<file path="src/rtl/nd_2to1_if.sv">
// rtl/nd_2to1_if.sv - handshake bundle between the 2-to-1 merge node and its neighbours
interface nd_2to1_if #(
  parameter int ASZ = 6,
  parameter int DSZ = 4,
  parameter int RSZ = 4
);
  localparam int MSZ = 2 * ASZ + DSZ + RSZ;

  logic           gch_ready;
  logic           rcv0_req;
  logic           rcv0_ack;
  logic [MSZ-1:0] rcv0_data;
  logic           rcv1_req;
  logic           rcv1_ack;
  logic [MSZ-1:0] rcv1_data;
  logic           snd0_req;
  logic           snd0_ack;
  logic [MSZ-1:0] snd0_data;

  // master: the surrounding network (sources and sink); slave: the node
  modport master (
    output rcv0_req, rcv0_data, rcv1_req, rcv1_data, snd0_ack,
    input  gch_ready, rcv0_ack, rcv1_ack, snd0_req, snd0_data
  );

  modport slave (
    input  rcv0_req, rcv0_data, rcv1_req, rcv1_data, snd0_ack,
    output gch_ready, rcv0_ack, rcv1_ack, snd0_req, snd0_data
  );
endinterface

</file>
<file path="src/rtl/nd_2to1.sv">
// rtl/nd_2to1.sv - two-input round-robin merge node with one message buffer per input
module nd_2to1 #(
  parameter int ASZ = 6,
  parameter int DSZ = 4,
  parameter int RSZ = 4
) (
  input  logic     gch_clk,
  input  logic     gch_reset,
  nd_2to1_if.slave bus
);
  localparam int MSZ = 2 * ASZ + DSZ + RSZ;

  typedef enum logic {R_IDLE, R_WAIT} r_state_t;
  typedef enum logic [1:0] {S_IDLE, S_REQ, S_ACK} s_state_t;

  logic           ready_q;
  r_state_t       r_state_q [2];
  r_state_t       r_state_d [2];
  logic [MSZ-1:0] mbuf_q [2];
  logic [MSZ-1:0] mbuf_d [2];
  logic [1:0]     full_q, full_d;
  s_state_t       s_state_q, s_state_d;
  logic           sel_q, sel_d;
  logic           rr_q, rr_d;
  logic [MSZ-1:0] snd_data_q, snd_data_d;

  logic [1:0]     rcv_req;
  logic [MSZ-1:0] rcv_data [2];

  assign rcv_req     = {bus.rcv1_req, bus.rcv0_req};
  assign rcv_data[0] = bus.rcv0_data;
  assign rcv_data[1] = bus.rcv1_data;

  always_ff @(posedge gch_clk) begin
    if (gch_reset) begin
      ready_q      <= 1'b0;
      r_state_q[0] <= R_IDLE;
      r_state_q[1] <= R_IDLE;
      mbuf_q[0]    <= '0;
      mbuf_q[1]    <= '0;
      full_q       <= 2'b00;
      s_state_q    <= S_IDLE;
      sel_q        <= 1'b0;
      rr_q         <= 1'b0;
      snd_data_q   <= '0;
    end else begin
      ready_q    <= 1'b1;
      r_state_q  <= r_state_d;
      mbuf_q     <= mbuf_d;
      full_q     <= full_d;
      s_state_q  <= s_state_d;
      sel_q      <= sel_d;
      rr_q       <= rr_d;
      snd_data_q <= snd_data_d;
    end
  end

  always_comb begin
    r_state_d  = r_state_q;
    mbuf_d     = mbuf_q;
    full_d     = full_q;
    s_state_d  = s_state_q;
    sel_d      = sel_q;
    rr_d       = rr_q;
    snd_data_d = snd_data_q;

    // A full buffer withholds ack, which is the only backpressure a source sees
    for (int i = 0; i < 2; i++) begin
      case (r_state_q[i])
        R_IDLE: begin
          if (rcv_req[i] && !full_q[i] && ready_q) begin
            mbuf_d[i]    = rcv_data[i];
            full_d[i]    = 1'b1;
            r_state_d[i] = R_WAIT;
          end
        end
        R_WAIT: begin
          if (!rcv_req[i]) begin
            r_state_d[i] = R_IDLE;
          end
        end
        default: r_state_d[i] = R_IDLE;
      endcase
    end

    case (s_state_q)
      S_IDLE: begin
        if (|full_q) begin
          // Pointer always ends up aimed away from whoever was just served
          sel_d      = (full_q == 2'b11) ? rr_q : full_q[1];
          rr_d       = ~sel_d;
          snd_data_d = mbuf_q[sel_d];
          s_state_d  = S_REQ;
        end
      end
      S_REQ: begin
        if (bus.snd0_ack) begin
          full_d[sel_q] = 1'b0;
          s_state_d     = S_ACK;
        end
      end
      S_ACK: begin
        if (!bus.snd0_ack) begin
          s_state_d = S_IDLE;
        end
      end
      default: s_state_d = S_IDLE;
    endcase
  end

  assign bus.gch_ready = ready_q;
  assign bus.rcv0_ack  = (r_state_q[0] == R_WAIT);
  assign bus.rcv1_ack  = (r_state_q[1] == R_WAIT);
  assign bus.snd0_req  = (s_state_q == S_REQ);
  assign bus.snd0_data = snd_data_q;
endmodule
</file>
<file path="src/flat_wrapper.sv">
// flat-port wrapper written by rule: the top's interface ports become plain ports
module nd_2to1_flat 
#(
  parameter int ASZ = 6,
  parameter int DSZ = 4,
  parameter int RSZ = 4
)
  (gch_clk, gch_reset, bus_rcv0_req, bus_rcv0_data, bus_rcv1_req, bus_rcv1_data, bus_snd0_ack, bus_gch_ready, bus_rcv0_ack, bus_rcv1_ack, bus_snd0_req, bus_snd0_data);
  nd_2to1_if #(.ASZ(ASZ), .DSZ(DSZ), .RSZ(RSZ)) bus_i ();
  input  logic gch_clk;
  input  logic gch_reset;
  input wire logic [$bits(bus_i.rcv0_req)-1:0] bus_rcv0_req;
  input wire logic [$bits(bus_i.rcv0_data)-1:0] bus_rcv0_data;
  input wire logic [$bits(bus_i.rcv1_req)-1:0] bus_rcv1_req;
  input wire logic [$bits(bus_i.rcv1_data)-1:0] bus_rcv1_data;
  input wire logic [$bits(bus_i.snd0_ack)-1:0] bus_snd0_ack;
  output wire logic [$bits(bus_i.gch_ready)-1:0] bus_gch_ready;
  output wire logic [$bits(bus_i.rcv0_ack)-1:0] bus_rcv0_ack;
  output wire logic [$bits(bus_i.rcv1_ack)-1:0] bus_rcv1_ack;
  output wire logic [$bits(bus_i.snd0_req)-1:0] bus_snd0_req;
  output wire logic [$bits(bus_i.snd0_data)-1:0] bus_snd0_data;
  assign bus_i.rcv0_req = bus_rcv0_req;
  assign bus_i.rcv0_data = bus_rcv0_data;
  assign bus_i.rcv1_req = bus_rcv1_req;
  assign bus_i.rcv1_data = bus_rcv1_data;
  assign bus_i.snd0_ack = bus_snd0_ack;
  assign bus_gch_ready = bus_i.gch_ready;
  assign bus_rcv0_ack = bus_i.rcv0_ack;
  assign bus_rcv1_ack = bus_i.rcv1_ack;
  assign bus_snd0_req = bus_i.snd0_req;
  assign bus_snd0_data = bus_i.snd0_data;
  nd_2to1 #(.ASZ(ASZ), .DSZ(DSZ), .RSZ(RSZ)) u_core (.gch_clk(gch_clk), .gch_reset(gch_reset), .bus(bus_i));
endmodule
</file>
<file path="config.mk">
export PLATFORM = asap7
export DESIGN_NAME = nd_2to1_flat
export DESIGN_NICKNAME = d
export VERILOG_FILES = /design/src/rtl/nd_2to1_if.sv /design/src/rtl/nd_2to1.sv /design/src/flat_wrapper.sv
export SDC_FILE = /design/constraint.sdc
export NUM_CORES = 1
export LEC_CHECK = 0
export ABC_AREA = 1
export BUFFER_PORTS_ARGS = -buffer_cell BUFx4_ASAP7_75t_R
export CORE_ASPECT_RATIO = 1.1
export CORE_MARGIN = 1.2
export CORE_UTILIZATION = 60
export CORNER = TC
export CTS_BUF_LIST = BUFx8_ASAP7_75t_R
export CTS_CLUSTER_SIZE = 12
export DETAILED_ROUTE_END_ITERATION = 6
export PLACE_DENSITY = 0.88
export SYNTH_ARGS = -nofsm -noshare
export SYNTH_HDL_FRONTEND = slang
export SYNTH_SLANG_ARGS = --single-unit
</file>
<file path="constraint.sdc">
# times in ps, capacitances in fF
create_clock -name gch_clk -period 660 [get_ports gch_clk]
set_clock_uncertainty 5 [all_clocks]
set_input_delay 132 -clock gch_clk [delete_from_list [all_inputs] [get_ports gch_clk]]
set_output_delay 132 -clock gch_clk [all_outputs]
set_load 2 [all_outputs]
</file>
---- After elaboration in Yosys (flattened, before gate mapping) ----
Index checks and enable logic that the tools add are counted.
operators by class
  magnitude comparators ................... 3
  eq/ne operators ......................... 6
  multiplexer cells ....................... 23
  bitwise logic cells ..................... 6
  reduce and logical (&&, ||, !) cells .... 13
operator list
  cell                  count
  $mux W20              3
  $mux W1               11
  $mux W2               5
  $pmux W2 S3           1
  $reduce_and A2 Y1     3
  $logic_and A1 B1 Y1   5
  $eq A2 B2 Y1 const B  2
  $ne A2 B2 Y1 const B  2
  $pmux W1 S2           2
  $not A1 Y1            3
  $reduce_and A3 Y1     1
  $and A2 B2 Y2         1
  $eq A2 B1 Y1 const B  1
  $ge A2 B2 Y1 const B  1
  $logic_not A1 Y1      2
  $logic_not A2 Y1      1
  $lt A1 B2 Y1 const B  1
  $ne A2 B1 Y1 const B  1
  $not A1 Y2            1
  $not A2 Y2            1
  $reduce_or A2 Y1      1
  $demux W1 S1          1
  $ge A1 B1 Y1 const B  1
storage, ports and cells
  bits in registers ....................... 69
  bits of input ports ..................... 45
  logic and storage cells ................. 61

---- Depth between registers and ports, before layout ----
  depth after elaboration ................. 8
  gate-level depth with buffers ........... 6
  gate-level depth less buffers ........... 5

---- Worst setup path before layout ----
No wires, ideal clock.
  path kind ............................... input to register
  start ................................... input port bus_rcv0_req
  end ..................................... register u_core.mbuf_q[32] (netlist bit)
  library setup time ...................... 18.0 ps
  arrival ................................. 258.0 ps
  data required time ...................... 637.0 ps
  slack ................................... 379.0 ps
  stages .................................. 5
  buffers on the path ..................... 1
  cell sequence ........................... NAND2x1 > INVx2 > BUFx2 > AND3x1 > OA21x2
on the way
  longest elaborated chain between the ends .. 3
ends and longest elaborated chain
  what                               RTL line            source
  from (decl)                        flat_wrapper.sv:12  input wire logic [$bits(bus_i.rcv0_req)-1:0] bus_rcv0_req;
  $logic_and A1 B1 Y1 (2 in series)  nd_2to1.sv:71       if (rcv_req[i] && !full_q[i] && ready_q) begin
  $reduce_and A2 Y1 (no line)        n/a
  to (signal assigned)               nd_2to1.sv:49       mbuf_q <= mbuf_d;
  to (decl)                          nd_2to1.sv:19       logic [MSZ-1:0] mbuf_q [2];
No other way between the ends.
A chain may end at the register's enable or synchronous reset.

---- Worst setup path in the final report ----
  start ................................... register u_core.full_q[0]
  end ..................................... register u_core.sel_q
on the way
  longest elaborated chain between the ends .. 2
  elaborated cells between the ends (all ways) .. 4
ends and longest elaborated chain
  what                                              RTL line                      source
  from (decl)                                       nd_2to1.sv:21                 logic [1:0] full_q, full_d;
  from (signal assigned)                            nd_2to1.sv:50                 full_q <= full_d;
  $eq A2 B2 Y1 or $reduce_or A2 Y1 (tied branches)  nd_2to1.sv:90, nd_2to1.sv:88
  $mux W1 or $reduce_and A2 Y1 (tied branches)      n/a
  to (signal assigned)                              nd_2to1.sv:52                 sel_q <= sel_d;
  to (decl)                                         nd_2to1.sv:23                 logic sel_q, sel_d;
Parallel ways exist; a longest one is shown, timed or not.

==> flow_metrics.py <==
metrics = {
    "outcome": {
        "outcome": "complete, no violations",
    },
    "clock_network": {
        "cts_buffers": 9,
        "cts_buffer_depth": 2,
        "clock_sinks": 69,
        "h-tree-depth": 3,
        "cts.reportedPaths.clkPinSlew_ps": 14,
        "postCtsSetupBuffers": 0,
        "clockRootBuffer": "BUFx8",
        "cts_tree": "done",
        "clock_latency_ps": 52,
        "holdBufCountCts": 0,
        "cts_resized": 0,
    },
    "yosys": {
        "synth_area_per_cell_um2": 0.127,
        "syn_nets": 443,
        "ys.flop_type": "DFFHQNx1",
        "synth_most_common_cell": "OA21x2",
        "synth.top_cells.by_count": "OA21x2 (76), DFFHQNx1 (69), AOI21x1 (66)",
        "ys_seq_area_share_pct": 39.9,
        "ys_types": 19,
        "synth.top_cell.area_share_pct": 39.9,
        "ys_ff_latch": 69,
        "yosysTopAreaCell": "DFFHQNx1",
        "yosys-top-cells-area": "DFFHQNx1 (40%), OA21x2 (15%), AOI21x1 (15%)",
        "synth.cell_area_um2": 50.4,
        "syn_inst": 398,
        "postSynth.asyncResetShare_pct": 0,
        "yosysWarningCount": 1,
    },
    "timing": {
        "finalSetupTns_ps": 0,
        "hold_violations": 0,
        "max_freq_mhz": 2630,
        "worst_pin_slew_ps": 275,
        "fin_ws_ps": 280,
        "relSlewSlack_pct": 14.1,
        "rsz0062_at_grt": "false",
        "final.min_clock_period_ps": 380,
        "period_share_pct": 57.6,
        "drv_slew": 0,
        "setup_violations": 0,
        "whs_ps": 62.0,
    },
    "layout": {
        "fin_cells": 524,
        "nets": 495,
        "finish.utilization_pct": 72.5,
        "drive_gt1_share_pct": 36.8,
        "n_fill_cell": 424,
        "num_antenna_cells": 0,
        "design_area_um2": 59.6,
        "syn_to_final_growth_pct": 18.2,
    },
    "worst_setup_path": {
        "path_max_fanout": 22,
        "reg2reg_from": "u_core.full_q[0]$_SDFF_PP0_",
        "cp.required_ps": 702,
        "critPathLaunch": "u_core.full_q[0]$_SDFF_PP0_",
        "start_kind": "register",
        "crit_path_max_incr_delay_ps": 136,
        "crit_family": "compound AO/OA/AOI/OAI gates",
        "worstPathCellList": "OAI21x1 > NOR2x2 > OA21x2",
        "cp.arrival_ps": 422,
        "endpoint_kind": "register",
        "critPathSlowestCell": "OAI21x1",
        "critPathKind": "register to register",
        "worstPathBufferInverterCount": 0,
    },
    "min_path": {
        "hold_path.class": "register to register",
        "hp-start": "u_core.bus.snd0_data[16]$_SDFFE_PP0P_",
    },
    "global_routing": {
        "grt_use_total_pct": 8.66,
        "grt_pass1_wl_um": 1540,
        "grt_overflow": 0,
        "grt_max_degree": 32,
        "grt_pass1_vias": 3342,
    },
    "flow_run": {
        "cap_violations": 0,
    },
    "routing": {
        "wl_per_cell_um": 1.74,
        "first_pass_iters": 6,
        "vias": 3580,
        "viasPerCell": 6.83,
        "wirelength_um": 914,
        "drc": 0,
        "drtIter0Drc": 48,
        "postRouteAntennaNets": 0,
    },
    "power": {
        "totalPowerFinal_mw": 0.294,
        "leakage_nw": 57.1,
        "powerDensity_nw_per_um2": 4930,
        "ir_drop_mv": 1.47,
    },
    "die": {
        "initial_core_util_pct": 61.4,
        "io_pins": 69,
        "rows": 35,
        "fp.dieH_um": 12.0,
        "die_x_um": 11.1,
        "core_um2": 82.2,
        "die_area_um2": 134,
    },
    "placed_design": {
        "io_buffers": 68,
        "pre_cts_slack_ps": 241,
        "place_area_um2": 57.4,
        "hpwlAfterDp_um": 676,
        "dp.cells": 509,
        "gp_congestion": 0.562,
    },
}
[cells by family after synthesis]
| family | Yosys count | share of synthesized area [%] |
|---|---|---|
| AOI/OAI and AO/OA | 154 | 33.1 |
| buffers and inverters | 95 | 10.3 |
| and+or+nand+nor | 80 | 16.7 |
| DFF | 69 | 39.9 |
[path summary, 6_finish.rpt]
check,to,slack [ps],depth (start not counted)
hold / removal,u_core.bus.snd0_data[16]$_SDFFE_PP0P_,62,2
setup reg to reg,u_core.sel_q$_SDFFE_PP0P_,280,3
hold reg to reg,u_core.bus.snd0_data[16]$_SDFFE_PP0P_,62,2
setup / recovery,u_core.sel_q$_SDFFE_PP0P_,280,3
[sequential cells by signal, indices dropped and copies added (netlist names)]
register / cells
u_core.rr_q: 1
u_core.sel_q: 1
u_core.bus.snd0_data: 20
u_core.full_q: 2
u_core.mbuf_q: 40
u_core.s_state_q: 2
u_core.bus.rcv1_ack: 1
u_core.bus.gch_ready: 1
u_core.bus.rcv0_ack: 1
[routing by layer]
metal,vias up,global-route usage (%),share of wire [%],routed length [µm]
M1,1424,-,-,-
M2,1858,20.1,39,352
M3,247,15.6,46,419
M4,51,2.56,10,91
M5,0,4.41,5.6,51
M6,0,0,0,0
M7,-,0,0,0
[tightest hold or removal path: cells and delay by family (launching register included)]
| family | cells | cell delay (ps) |
|---|---|---|
| DFF | 1 | 52 |
| AOI/OAI and AO/OA | 2 | 28 |
[layout make-up]
class	instances	area [µm²]	area share [%]
Inverter	66	2.96	4.97
Timing Repair Buffer	70	7.12	11.9
Multi-Input combinational cell	234	25.1	42.1
Clock inverter	3	0.146	0.245
Tap cell	70	2.04	3.42
Sequential cell	69	20.1	33.8
Clock buffer	12	2.10	3.52
[placed cells by master (no fill, tap or decap)]
| master | count |
|---|---|
| AND2x2 | 1 |
| AND3x1 | 43 |
| AO21x1 | 6 |
| AOI21x1 | 66 |
| BUFx3 | 2 |
| BUFx4 | 68 |
| BUFx8 | 12 |
| DFFHQNx1 | 69 |
| INVx1 | 64 |
| INVx2 | 4 |
| INVx3 | 1 |
| NAND2x1 | 8 |
| NAND3x1 | 19 |
| NOR2x1 | 7 |
| NOR2x2 | 1 |
| OA211x2 | 2 |
| OA21x2 | 76 |
| OAI21x1 | 4 |
| OR3x1 | 1 |
[power breakdown]
part	internal [mW]	switching (mW)
Combinational	0.0212	0.0315
Sequential	0.133	0.00374
Clock	0.0622	0.0423
(Power assumes the default switching activity.)
